`config.mk`:
```
export PLATFORM = asap7
export DESIGN_NAME = fetch_controller
export DESIGN_NICKNAME = d
export VERILOG_FILES = /design/src/rtl/mips_pkg.sv /design/src/rtl/pc_next_sel.sv /design/src/rtl/fetch_controller.sv
export SDC_FILE = /design/constraint.sdc
export NUM_CORES = 1
export LEC_CHECK = 0
export ABC_AREA = 0
export BUFFER_PORTS_ARGS = -buffer_cell BUFx2_ASAP7_75t_R
export CAP_MARGIN = 20
export CORE_MARGIN = 1.2
export CORE_UTILIZATION = 59
export CORNER = BC
export CTS_CLUSTER_SIZE = 8
export DETAILED_ROUTE_END_ITERATION = 16
export PLACE_DENSITY = 0.83
export SLEW_MARGIN = 40
export SYNTH_ARGS = -nofsm -noshare
export SYNTH_HDL_FRONTEND = slang
export SYNTH_SLANG_ARGS = --single-unit
```
`constraint.sdc`:
```
# times in ps, capacitances in fF
create_clock -name clk -period 450 [get_ports clk]
set_clock_uncertainty 20 [all_clocks]
set_input_delay 22.5 -clock clk [delete_from_list [all_inputs] [get_ports clk]]
set_output_delay 22.5 -clock clk [all_outputs]
set_load 10 [all_outputs]
```
`src/rtl/mips_pkg.sv`:
```
// Shared types and constants for the MIPS fetch stage.
package mips_pkg;

  typedef enum logic [1:0] {
    ST_BOOT,
    ST_RUN,
    ST_HALT,
    ST_ERROR
  } fetch_state_t;

  localparam logic [5:0]  OP_BEQ     = 6'b000100;
  localparam logic [31:0] NOP_WORD   = 32'h0;
  localparam logic [31:0] WORD_BYTES = 32'd4;

  // Branch displacement in bytes: sign-extended word offset times four.
  function automatic logic [31:0] beq_offset(
    input logic [15:0] imm
  );
    return {{14{imm[15]}}, imm, 2'b00};
  endfunction

endpackage

```
`src/rtl/pc_next_sel.sv`:
```
// Next-PC selection: redirect, hold, early-beq target or sequential.
module pc_next_sel
  import mips_pkg::*;
(
  input  logic [31:0] pc,
  input  logic [31:0] instr,
  input  logic        beq_stall,
  input  logic        branch_taken,
  input  logic [31:0] branch_target,
  input  logic        hazard_stall,
  output logic [31:0] pc_next
);

  logic [31:0] seq_pc;
  logic        unused_instr_hi;

  assign seq_pc          = pc + WORD_BYTES;
  assign unused_instr_hi = ^instr[31:16];

  always_comb begin
    pc_next = seq_pc;
    priority case (1'b1)
      branch_taken: pc_next = branch_target;
      hazard_stall: pc_next = pc;
      !beq_stall:   pc_next = seq_pc + beq_offset(instr[15:0]);
      default:      pc_next = seq_pc;
    endcase
  end

endmodule

```
`src/rtl/fetch_controller.sv`:
```
// Instruction-fetch sequencer: owns the PC, drives IF/ID controls,
// detects end-of-program zero runs and out-of-range fetches.
module fetch_controller
  import mips_pkg::*;
#(
  parameter int          IMEM_DEPTH = 64,
  parameter logic [31:0] RESET_PC   = 32'h0,
  parameter int          HALT_NOPS  = 4
) (
  input  logic        clk,
  input  logic        reset_n,
  output logic [31:0] pc,
  input  logic [31:0] instr,
  input  logic        beq_stall,
  input  logic        hazard_stall,
  input  logic        branch_taken,
  input  logic [31:0] branch_target,
  output logic        ifid_write,
  output logic        ifid_flush,
  output logic        halted,
  output logic        range_err,
  output logic [15:0] fetch_count
);

  localparam logic [31:0] DEPTH_W = 32'(IMEM_DEPTH);
  localparam logic [3:0]  HALT_N  = 4'(HALT_NOPS);

  fetch_state_t state;
  logic [3:0]   zero_run;
  logic [3:0]   zr_next;
  logic [31:0]  pc_next;
  logic         run;
  logic         pc_bad;
  logic         accept;

  pc_next_sel u_sel (
    .pc            (pc),
    .instr         (instr),
    .beq_stall     (beq_stall),
    .branch_taken  (branch_taken),
    .branch_target (branch_target),
    .hazard_stall  (hazard_stall),
    .pc_next       (pc_next)
  );

  assign run    = (state == ST_RUN);
  assign pc_bad = (pc[1:0] != 2'b00) ||
                  ({2'b00, pc[31:2]} >= DEPTH_W);
  assign accept = reset_n && run && !pc_bad &&
                  !branch_taken && !hazard_stall;

  assign zr_next = (instr == NOP_WORD) ? zero_run + 4'd1 : 4'd0;

  assign ifid_write = accept;
  assign ifid_flush = !reset_n || !run || pc_bad || branch_taken;

  always_ff @(posedge clk) begin
    if (!reset_n) begin
      state       <= ST_BOOT;
      pc          <= RESET_PC;
      zero_run    <= 4'd0;
      fetch_count <= 16'd0;
      halted      <= 1'b0;
      range_err   <= 1'b0;
    end else begin
      unique case (state)
        ST_BOOT: state <= ST_RUN;
        ST_RUN: begin
          // A bad address wins over any redirect in the same cycle.
          if (pc_bad) begin
            state     <= ST_ERROR;
            range_err <= 1'b1;
          end else begin
            pc <= pc_next;
            if (branch_taken)
              zero_run <= 4'd0;
            if (accept) begin
              zero_run <= zr_next;
              if (fetch_count != 16'hFFFF)
                fetch_count <= fetch_count + 16'd1;
              if (zr_next == HALT_N) begin
                state  <= ST_HALT;
                halted <= 1'b1;
              end
            end
          end
        end
        ST_HALT:  state <= ST_HALT;
        ST_ERROR: state <= ST_ERROR;
        default:  state <= ST_ERROR;
      endcase
    end
  end

endmodule

```
* Yosys cells after proc, flatten, opt, wreduce, memory -nomap -nowiden
Index checks and enable logic that the tools add are counted.
** Word-level totals
- Register bits :: 56
- Latch bits :: 0
- RAM bits :: 0
- Bits in read-only memories :: 0
- Input port bits :: 69
- Output and inout port bits :: 52
- Word-level logic and storage cells :: 53
- Memories :: 0
** Cells by class
- Add/sub/neg operators :: 4
- Multiply operators :: 0
- Divide/modulo/power cells :: 0
- Order comparisons :: 1
- Eq/ne operators :: 8
- Shift-type cells :: 0
- Multiplexer cells :: 10
- Bitwise gates (word level) :: 1
- Reduce and logical (&&, ||, !) cells :: 23
** Operators with widths (number)
- two-way mux 32 bit :: 3
- adder 32 x 3 -> 32 bit, second input constant :: 1
- adder 32 bit :: 1
- zero test 32 bit :: 1
- >= comparator 30 x 7 -> 1 bit, second input constant :: 1
- adder 16 x 1 -> 16 bit, second input constant :: 1
- inequality test 16 bit, second input constant :: 1
- two-way mux 4 bit :: 3
- one-hot mux 2 bit (4 select lines) :: 1
- AND reduction 4 bit :: 2
- two-way mux 2 bit :: 3
- AND reduction 3 bit :: 2
- zero test 1 bit :: 5
- adder 4 x 1 -> 4 bit, second input constant :: 1
- == test 2 bit, second input constant :: 2
- == test 4 x 3 -> 1 bit, second input constant :: 1
- logical AND 1 bit :: 4
- logical OR 1 bit :: 4
- AND reduction 2 bit :: 2
- nonzero test 2 bit :: 2
- inequality test 3 x 1 -> 1 bit, second input constant :: 1
- inequality test 3 x 2 -> 1 bit, second input constant :: 1
- == test 2 x 1 -> 1 bit, second input constant :: 1
- zero test 2 bit :: 1
- 2 further kinds :: 2

* Logic depth before layout (Yosys ltp)
Gate-level depths: netlist of run 1.
- Depth in word-level cells :: 9
- Depth in mapped cells :: 15
- Mapped depth without buffers :: 13

* Modules after synthesis
From an unflattened synthesis of run 1, not the netlist that was laid out.
** Unflattened totals
- Cell total of the unflattened synthesis :: 832
- Area, all modules :: 96.111 µm²
** By module, submodules not included
- pc_next_sel :: times used 1, cells an instance 522, area an instance 57.824 µm², sequential area each 0.000 µm²
- fetch_controller :: times used 1, cells an instance 310, area an instance 38.287 µm², sequential area each 16.330 µm²

* Least setup slack after synthesis of run 1
Ideal clock, no wire load.
- Path type :: register to register
- From :: register pc[2]
- To :: register pc[17]
- Library setup time :: 15.3 ps
- Data arrival time :: 363.1 ps
- Data required time :: 414.7 ps
- Slack :: 51.6 ps
- Stages on the path, launching flop included :: 15
- Buffers on the path :: 1
- Period minus slack after synthesis :: 398.4 ps
- Cells stage by stage :: DFFHQNx1 BUFx4f XNOR2x2 FAx1 FAx1 AO221x1 AO22x1 AO211x2 AO221x1 AOI221x1 OR2x2 XNOR2x2 AND2x2 XNOR2x2 AO221x1
** On the way
- Cells in the longest elaborated chain, start to end :: 5
- Elaborated cells between the ends (all ways) :: 9
- Classes of those cells :: add/sub (2); order compare (1); mux (3); bitwise (1); reduce/logical (2)
** RTL lines
- from (decl) :: line fetch_controller.sv:12 : output logic [31:0] pc,
- from (signal assigned) :: line fetch_controller.sv:74 : pc <= pc_next;
- adder 32 x 3 -> 32 bit :: line pc_next_sel.sv:17 : assign seq_pc = pc + WORD_BYTES;
- adder 32 bit :: line pc_next_sel.sv:25 : !beq_stall: pc_next = seq_pc + beq_offset(instr[15:0]);
- two-way mux 32 bit (3 in a row) :: line pc_next_sel.sv:22 : priority case (1'b1)
Parallel ways exist; a longest one is shown, timed or not. The select of a mux whose other input is x is not followed.
A chain may end at the register's enable or synchronous reset.

* Worst setup path after layout of run 1
- From :: register pc[3]
- To :: register pc[27]
Same word-level chain as after synthesis.

==> out/summary.txt, run 1 <==
Final Hold Fails: 0
global-route usage over all layers: 12.6%
post-CTS sizing: 0
Starting Density: 60.4%
root buf cell: BUFx4
Seq cells post-synth: 56
antenna cell count: 0
commonest non-fill, non-tap cell in the layout: BUFx2
Hold Crit Start: branch_target[20]
# setup viols final: 0
first-pass GRT wire length: 4.02 mm
mapped cell area: 103 um^2
reg-to-reg endpoint: pc[27]
Chip Width: 15.6 um
Crit path buffers/inverters: 1
internal power: 1.07 mW
R2R cell count: 14
post-route antenna net violation count: 0
worst reg2reg setup slack: 24 ps
Cells on Worst Hold Path: 5
Critical Path Stages: 14
area grow syn2layout: 13.5%
RSZ-0062 raised after global routing: no
Post-CTS Hold Buffers: 54
Num CTS Buffers: 5
Sink Count: 56
Clk pin slew, worst setup/hold paths: 28 ps
switching pwr: 966 uW
GR Overflow Total: 0
Hold Crit Endpoint: pc[20]
DRT iter0 DRCs: 274
Tot Pwr: 2.03 mW
Cell Chain, Critical Path: XNOR2x2, FAx1, FAx1, OR2x2, AO22x1, AO211x2, AO221x1, AO21x1, AOI21x1, OA211x2, AO21x1, XNOR2x2, AOI221x1, BUFx2
period utilisation layout: 94.6%
switching share of total power: 47.5%
Syn Area/Cell: 0.115 um^2
Power Density: 17500 nW/um^2
WP data required: 471 ps
Die ar.: 243 um^2
status: completed
Pins Over Slew Limit: 0
Final min period: 426 ps
sequential share of power: 17.3%
Skew-Pair Late Insertion Delay: 49 ps
Fin Hold WS: 0.709 ps
Slowest Stage Delay on Critical Path: 49 ps
number of global-route vias before repair: 8024
vias: 9102
Buffers on Ports: 120
area of the core: 170 um^2
Total Nets Final: 1106
crit path max-delay cell type: DFFHQNx1
Synth Flop Type: DFFHQNx1
Max Cap Violations: 0
max_slew headroom: 62.7%
Post CTS Setup Buffer Count: 0
pin count of the biggest net entering global routing: 47
combinational power share: 75.9%
placed cell count: 1069
Rows: 48
clk buf depth: 2
CTS tree: done
R2R Path Start: pc[3]
Synth async-reset ratio: 0%
post-synthesis cell type count: 49
ratio of cells with drive above 1 in the final layout: 46.4%
Synthesis Warnings: 1
Post-Route WL: 2.60 mm
wire length per cell: 2.30 um
Leak: 80.1 nW
depth of the CTS H-tree: 2
Placer Congestion: 0.598
HP Class: in -> reg
CP Class: reg -> reg
Non-Filler Instances: 1132
Worst Tran Pin Value: 119 ps
post-synth net total: 965
Die H: 15.6 um
DRC errors left: 0
peak supply drop: 0.00603 V
Vias/cell: 8.04
Crit path max-delay family: compound AO/OA/AOI/OAI gates
setup TNS: 0 ps
Top Ports: 121
First-pass DRT Iterations: 4
Startpoint Class: flop
sequential share of the synthesized area: 15.9%
crit path max fanout: 5
crit path DAT: 446 ps
Fmax achieved: 2350 MHz
Crit. End Element: flop
hpwl dp: 1.99 mm
cells after synthesis: 894
clock network fraction of total power: 6.8%
most frequent cells in the layout: BUFx2, INVx1, OA21x2
[cells in the mapped netlist (3+ instances only)]
cell type	n	area share, %
AND5x1	7	0.80
OAI22x1	3	0.43
AND3x1	48	4.1
NAND3x1	6	0.94
AOI211x1	8	1.4
OA22x2	3	0.43
NOR2x1	36	3.1
OA21x2	70	7.0
AOI22x1	7	0.99
OR3x1	41	3.5
BUFx6f	5	0.71
AO31x2	3	0.68
OA31x2	13	2.8
NAND2x1	67	5.7
XNOR2x1	4	0.68
AO221x1	8	1.1
NOR3x1	11	1.7
AO32x1	6	0.68
BUFx4f	3	0.34
OAI21x1	30	3.4
AO21x1	45	3.8
OR2x2	30	2.6
AOI21x1	17	1.9
AOI221x1	8	1.6
DFFHQNx1	56	16
MAJx2	4	0.51
OR4x1	35	3.5
XNOR2x2	50	7.8
AO211x2	3	0.68
INVx1	85	3.6
AND4x1	15	1.5
BUFx2	54	3.8
OA211x2	35	4.0
AND2x2	47	4.0
XOR2x2	5	0.78
OR5x1	8	0.91
[metrics by stage]
stage          utilization (%)  setup slack, ps  cell area [um^2]
2_1_floorplan                -             51.6               103
3_3_place_gp              65.3             44.7               111
3_5_place_dp              65.3             42.4               111
4_1_cts                   68.5             29.8               116
5_1_grt                   68.5             14.0               117
6_report                  68.5             24.2               117
[sequential cells by signal, indices dropped and copies added (netlist names)]
name / cells
zero_run: 4
fetch_count: 16
halted: 1
range_err: 1
pc: 32
state: 2
[final cells by class]
class	count	area [um^2]
clock inverter	2	0.452
clock buffer	6	0.948
inverter	85	3.72
multi-input combinational	689	77.5
tap	96	2.80
timing repair buffer	198	14.8
fill	947	53.5
sequential	56	16.3
[worst max-delay path by stage]
| stage | slack [ps] | to | start |
|---|---|---|---|
| after floorplan | 52 | pc[17] | pc[2] |
| after global placement | 45 | pc[17] | pc[2] |
| after detailed placement | 42 | pc[17] | pc[2] |
| after CTS | 30 | pc[27] | pc[3] |
| after global routing | 14 | pc[27] | pc[3] |
| final | 24 | pc[27] | pc[3] |
[per-layer routing]
metal | share of wire [%] | wire (um) | vias to the layer above | GRT usage (%)
M6 | 0 | 0 | 0 | 0
M5 | 3.5 | 90 | 2 | 2.94
M4 | 13 | 349 | 96 | 2.29
M1 | - | - | 3457 | -
M7 | 0 | 0 | - | 0
M2 | 35 | 901 | 4794 | 29.4
M3 | 48 | 1260 | 753 | 26.1
[power by group through the flow]
stage | sequential [mW] | combinational [mW] | clock, mW
final | 0.352 | 1.54 | 0.137
after global placement | 0.358 | 1.49 | 0
after CTS | 0.350 | 1.53 | 0.137
after floorplan | 0.316 | 1.37 | 0
after detailed placement | 0.358 | 1.49 | 0
after global routing | 0.354 | 1.59 | 0.143
[logic make-up after synthesis]
| logic type | Yosys count | share of synthesized area, % |
|---|---|---|
| buf+inv | 149 | 8.67 |
| simple gates | 358 | 33.4 |
| flops | 56 | 15.9 |
| compound gates | 266 | 31.8 |
| xor+xnor | 59 | 9.27 |
| fa+ha+maj | 6 | 0.909 |
[worst register-to-register path, stage delays in order (launching register included)]
cell      delay, ps
DFFHQNx1         49
XNOR2x2          33
FAx1             37
FAx1             34
OR2x2            26
AO22x1           27
AO211x2          24
AO221x1          30
AO21x1           24
AOI21x1          24
OA211x2          27
AO21x1           13
XNOR2x2          25
AOI221x1         11
BUFx2            16
(Power assumes the default switching activity.)
==> run 2: changes to the inputs <==
CELL_PAD_IN_SITES_DETAIL_PLACEMENT = 0   (was unset)
CELL_PAD_IN_SITES_GLOBAL_PLACEMENT = 2   (was unset)
CORE_UTILIZATION = 37   (was 59)
PLACE_DENSITY = unset   (was 0.83)
PLACE_DENSITY_LB_ADDON = 0.1   (was unset)
==> run 2 against run 1 <==
Net effect: power grew 1.2%; sequential cell count is the same; register-to-register slack lost 9 ps; critical path type unchanged; critical path depth is the same; cell count grew 3.0%; largest power group unchanged; first-iteration DRC count shrank 33%; die area grew 49%; critical endpoint unchanged.
==> out/summary.txt, run 2 (synthesis results as in run 1) <==
status: completed
Post-DP Area: 112 um^2
wire length per cell: 2.61 um
placed cell count: 1100
Final Hold Fails: 0
Total Nets Final: 1114
HP Class: in -> reg
CP Class: reg -> reg
Fmax achieved: 2300 MHz
Pins Over Slew Limit: 0
Buffers on Ports: 120
Die H: 19.1 um
worst reg2reg setup slack: 15 ps
depth of the CTS H-tree: 2
setup TNS: 0 ps
DRT iter0 DRCs: 183
Tot Pwr: 2.06 mW
# setup viols final: 0
Top reg by flops: pc
first-pass GRT wire length: 4.56 mm
Non-Filler Instances: 1166
Rows: 61
RSZ-0062 raised after global routing: no
pin count of the biggest net entering global routing: 47
Leak: 80.8 nW
DRC errors left: 0
Chip Width: 19.1 um
Worst Tran Pin Value: 147 ps
Critical Path Sink: pc[27]
number of global-route vias before repair: 8141
root buf cell: BUFx4
Fill cells: 1558
commonest non-fill, non-tap cell in the layout: BUFx2
Post CTS Setup Buffer Count: 0
Final min period: 435 ps
Skew-Pair Late Insertion Delay: 49 ps
post-CTS sizing: 0
area of the core: 273 um^2
R2R cell count: 14
max FFs per register: 32
Die ar.: 363 um^2
Worst Setup Slack, final: 14.7 ps
peak supply drop: 0.00552 V
antenna cell count: 0
Crit. End Element: flop
Top Ports: 121
Post-CTS Hold Buffers: 58
Max Cap Violations: 0
period utilisation layout: 96.7%
clk buf depth: 2
CTS tree: done
Hold Crit Start: branch_target[12]
crit path DAT: 456 ps
Startpoint Class: flop
Critical Path Source: pc[2]
Sink Count: 56
ratio of cells with drive above 1 in the final layout: 46.8%
Starting Density: 37.6%
Post-Route WL: 3.04 mm
global-route usage over all layers: 9.92%
Setup WS pre-CTS: 32.8 ps
crit path max fanout: 6
Power Density: 17400 nW/um^2
Post-Layout Inst Area: 118 um^2
Num CTS Buffers: 5
max_slew headroom: 54.0%
WP data required: 471 ps
First-pass DRT Iterations: 4
most frequent cells in the layout: BUFx2, INVx1, OA21x2
biggest regs: pc: 32 flops, fetch_count: 16 flops, zero_run: 4 flops
hpwl dp: 2.35 mm
GR Overflow Total: 0
vias: 8984
R2R Path Start: pc[2]
area grow syn2layout: 14.8%
post-route antenna net violation count: 0
reg-to-reg endpoint: pc[27]
Vias/cell: 7.70
Placer Congestion: 0.580
Clk pin slew, worst setup/hold paths: 27 ps
## run 2: cell types whose count changed in the layout (fill, tap and decap cells not counted), sizes merged
| cell | previous run | this run |
|---|---|---|
| BUF | 204 | 212 |
## run 2: power breakdown
group | leakage (nW) | switching [mW] | total [mW] | internal (mW)
combinational | 70.6 | 0.836 | 1.57 | 0.737
sequential | 9.20 | 0.0682 | 0.345 | 0.277
clock | 1.03 | 0.0773 | 0.139 | 0.0612
## run 2: critical path: stages (launching register included)
cell	delay, ps
DFFHQNx1	56
XNOR2x2	35
FAx1	37
FAx1	35
AO221x1	26
AO22x1	26
AO211x2	24
AO221x1	30
AO21x1	23
AOI21x1	23
OA211x2	27
AO21x1	12
XNOR2x2	25
AOI221x1	10
BUFx2	16
## run 2: per-layer routing
metal | GRT usage (%) | wire, um | up-vias
M7 | 0 | 0 | -
M6 | 0 | 0 | 0
M5 | 1.77 | 68 | 0
M4 | 1.72 | 199 | 67
M3 | 19.3 | 1410 | 444
M2 | 25.3 | 1360 | 4998
M1 | - | - | 3475
## run 2: cell type report
type / count / area, um^2 / share of cell area, %
clock inverter: 2 / 0.437 / 0.371
clock buffer: 6 / 0.948 / 0.804
timing repair buffer: 206 / 15.5 / 13.1
tap: 122 / 3.56 / 3.02
sequential: 56 / 16.3 / 13.8
inverter: 85 / 3.72 / 3.15
multi-input combinational: 689 / 77.5 / 65.7
## run 2: stage by stage
step	hold slack (ps)	util [%]
after floorplan	10.7	-
after global placement	26.2	41.1
after detailed placement	26.9	41.1
after CTS	1.34	43.2
after global routing	1.62	43.2
final	2.87	43.2
## run 2: worst min-delay path by stage
stage	end	slack, ps	cells past startpoint
3_3_place_gp	range_err	26	2
5_1_grt	pc[2]	2	5
2_1_floorplan	pc[21]	11	2
3_5_place_dp	halted	27	2
6_report	pc[12]	3	4
4_1_cts	pc[2]	1	5
==> run 3: changes to the inputs <==
CORE_UTILIZATION = 40   (was 37)
clock period = 540 ps   (was 450 ps; I/O delays follow)
==> run 3 against run 2 <==
Net effect: largest power group unchanged; sequential power shrank 6%; sequential cell count is the same; critical endpoint unchanged; first-iteration DRC count shrank 3.3%; power shrank 19%; worst hold slack got worse by 1.5 ps; critical path type unchanged; critical path depth decreased by 1.
==> out/summary.txt, run 3 (synthesis results as in run 1) <==
status: completed
Startpoint Class: flop
first-pass GRT wire length: 4.46 mm
pin count of the biggest net entering global routing: 48
WP data required: 556 ps
Fin Hold WS: 1.35 ps
final core occ: 46.0%
crit path DAT: 459 ps
Fill cells: 1344
biggest regs: pc: 32 flops, fetch_count: 16 flops, zero_run: 4 flops
Crit path buffers/inverters: 0
hpwl dp: 2.26 mm
Leak: 77.0 nW
Max Cap Violations: 0
Top reg by flops: pc
depth of the CTS H-tree: 2
Die ar.: 339 um^2
GR Overflow Total: 0
most frequent cells in the layout: BUFx2, INVx1, OA21x2
Post CTS Setup Buffer Count: 0
DRC errors left: 0
clk buf depth: 2
Cell Chain, Critical Path: XNOR2x2, FAx1, FAx1, AO221x1, AO22x1, AO211x2, AO221x1, AO21x1, AOI21x1, OA211x2, AO21x1, XNOR2x2, AOI221x1
Placer Congestion: 0.590
Worst Tran Pin Value: 179 ps
Power Density: 14500 nW/um^2
HP Class: in -> reg
global-route usage over all layers: 10.2%
CP Class: reg -> reg
Chip Width: 18.4 um
Final min period: 443 ps
ratio of cells with drive above 1 in the final layout: 44.8%
Sink Count: 56
crit path max fanout: 10
M4 wire length: 257 um
wire length per cell: 2.64 um
# setup viols final: 0
Total Nets Final: 1076
peak supply drop: 0.00423 V
DRT iter0 DRCs: 177
crit path max-delay cell type: DFFHQNx1
Buffers on Ports: 120
Die H: 18.4 um
post-route antenna net violation count: 0
Slowest Stage Delay on Critical Path: 67 ps
Vias/cell: 7.93
wire length on M2: 1.22 mm
Starting Density: 41.2%
Rows: 58
max FFs per register: 32
vias: 8900
antenna cell count: 0
Crit path max-delay family: compound AO/OA/AOI/OAI gates
period utilisation layout: 81.9%
commonest non-fill, non-tap cell in the layout: BUFx2
max_slew headroom: 44.2%
Fmax achieved: 2260 MHz
area grow syn2layout: 11.7%
Post-Route WL: 2.96 mm
First-pass DRT Iterations: 4
Clk pin slew, worst setup/hold paths: 30 ps
Num CTS Buffers: 5
Tot Pwr: 1.67 mW
Crit. End Element: flop
Skew-Pair Late Insertion Delay: 50 ps
Top Ports: 121
Pins Over Slew Limit: 0
root buf cell: BUFx4
WL M3: 1.41 mm
setup TNS: 0 ps
number of global-route vias before repair: 8178
area of the core: 249 um^2
RSZ-0062 raised after global routing: no
Final Hold Fails: 0
CTS tree: done
run 3: path summary, 6_finish.rpt:
check / from / to / slack, ps / cells after the start
setup reg to reg: pc[2] / pc[27] / 97 / 13
setup / recovery: pc[2] / pc[27] / 97 / 13
hold / removal: hazard_stall / zero_run[2] / 1 / 4
hold reg to reg: range_err / range_err / 27 / 2
run 3: timing repair:
action / CTS / global route
hold endpoints to repair: 24 / 0
resized for setup: 0 / 0
endpoints found under the setup margin: 0 / 0
hold buffers: 40 / 0
run 3: area by class of cell:
| cell class | instances | area, um^2 | area share, % |
|---|---|---|---|
| clock inverters | 2 | 0.437 | 0.381 |
| well taps | 116 | 3.38 | 2.95 |
| repair buffers | 168 | 12.5 | 10.9 |
| inverters | 85 | 3.72 | 3.24 |
| flip-flops and latches | 56 | 16.3 | 14.2 |
| clock buffers | 6 | 0.948 | 0.826 |
| multi-input cells | 689 | 77.5 | 67.5 |
run 3: power by group:
part / switching (mW) / leakage, nW / internal (mW)
Clock: 0.0661 / 1.03 / 0.0512
Sequential: 0.0948 / 9.20 / 0.231
Combinational: 0.644 / 66.8 / 0.579
run 3: worst register-to-register path: stages, from the launching register on:
cell and delay, ps:
DFFHQNx1 67, XNOR2x2 39, FAx1 39, FAx1 37, AO221x1 27, AO22x1 27, AO211x2 24, AO221x1 30
AO21x1 23, AOI21x1 22, OA211x2 28, AO21x1 13, XNOR2x2 25, AOI221x1 11
run 3: routing by layer:
layer / vias up / GRT usage (%) / part of all wire (%)
M1: 3399 / - / -
M2: 4917 / 25.0 / 41
M3: 514 / 20.4 / 47
M4: 70 / 1.96 / 8.7
M5: 0 / 2.03 / 2.6
M6: 0 / 0 / 0
M7: - / 0 / 0
run 3: through the flow:
step / cell area, um^2 / setup slack (ps) / instances
6_report: 115 / 97.5 / 1122
5_1_grt: 115 / 83.3 / 1122
4_1_cts: 114 / 101 / 1120
3_5_place_dp: 110 / 108 / 1072
3_3_place_gp: 110 / 115 / 1072
2_1_floorplan: 103 / 142 / 894
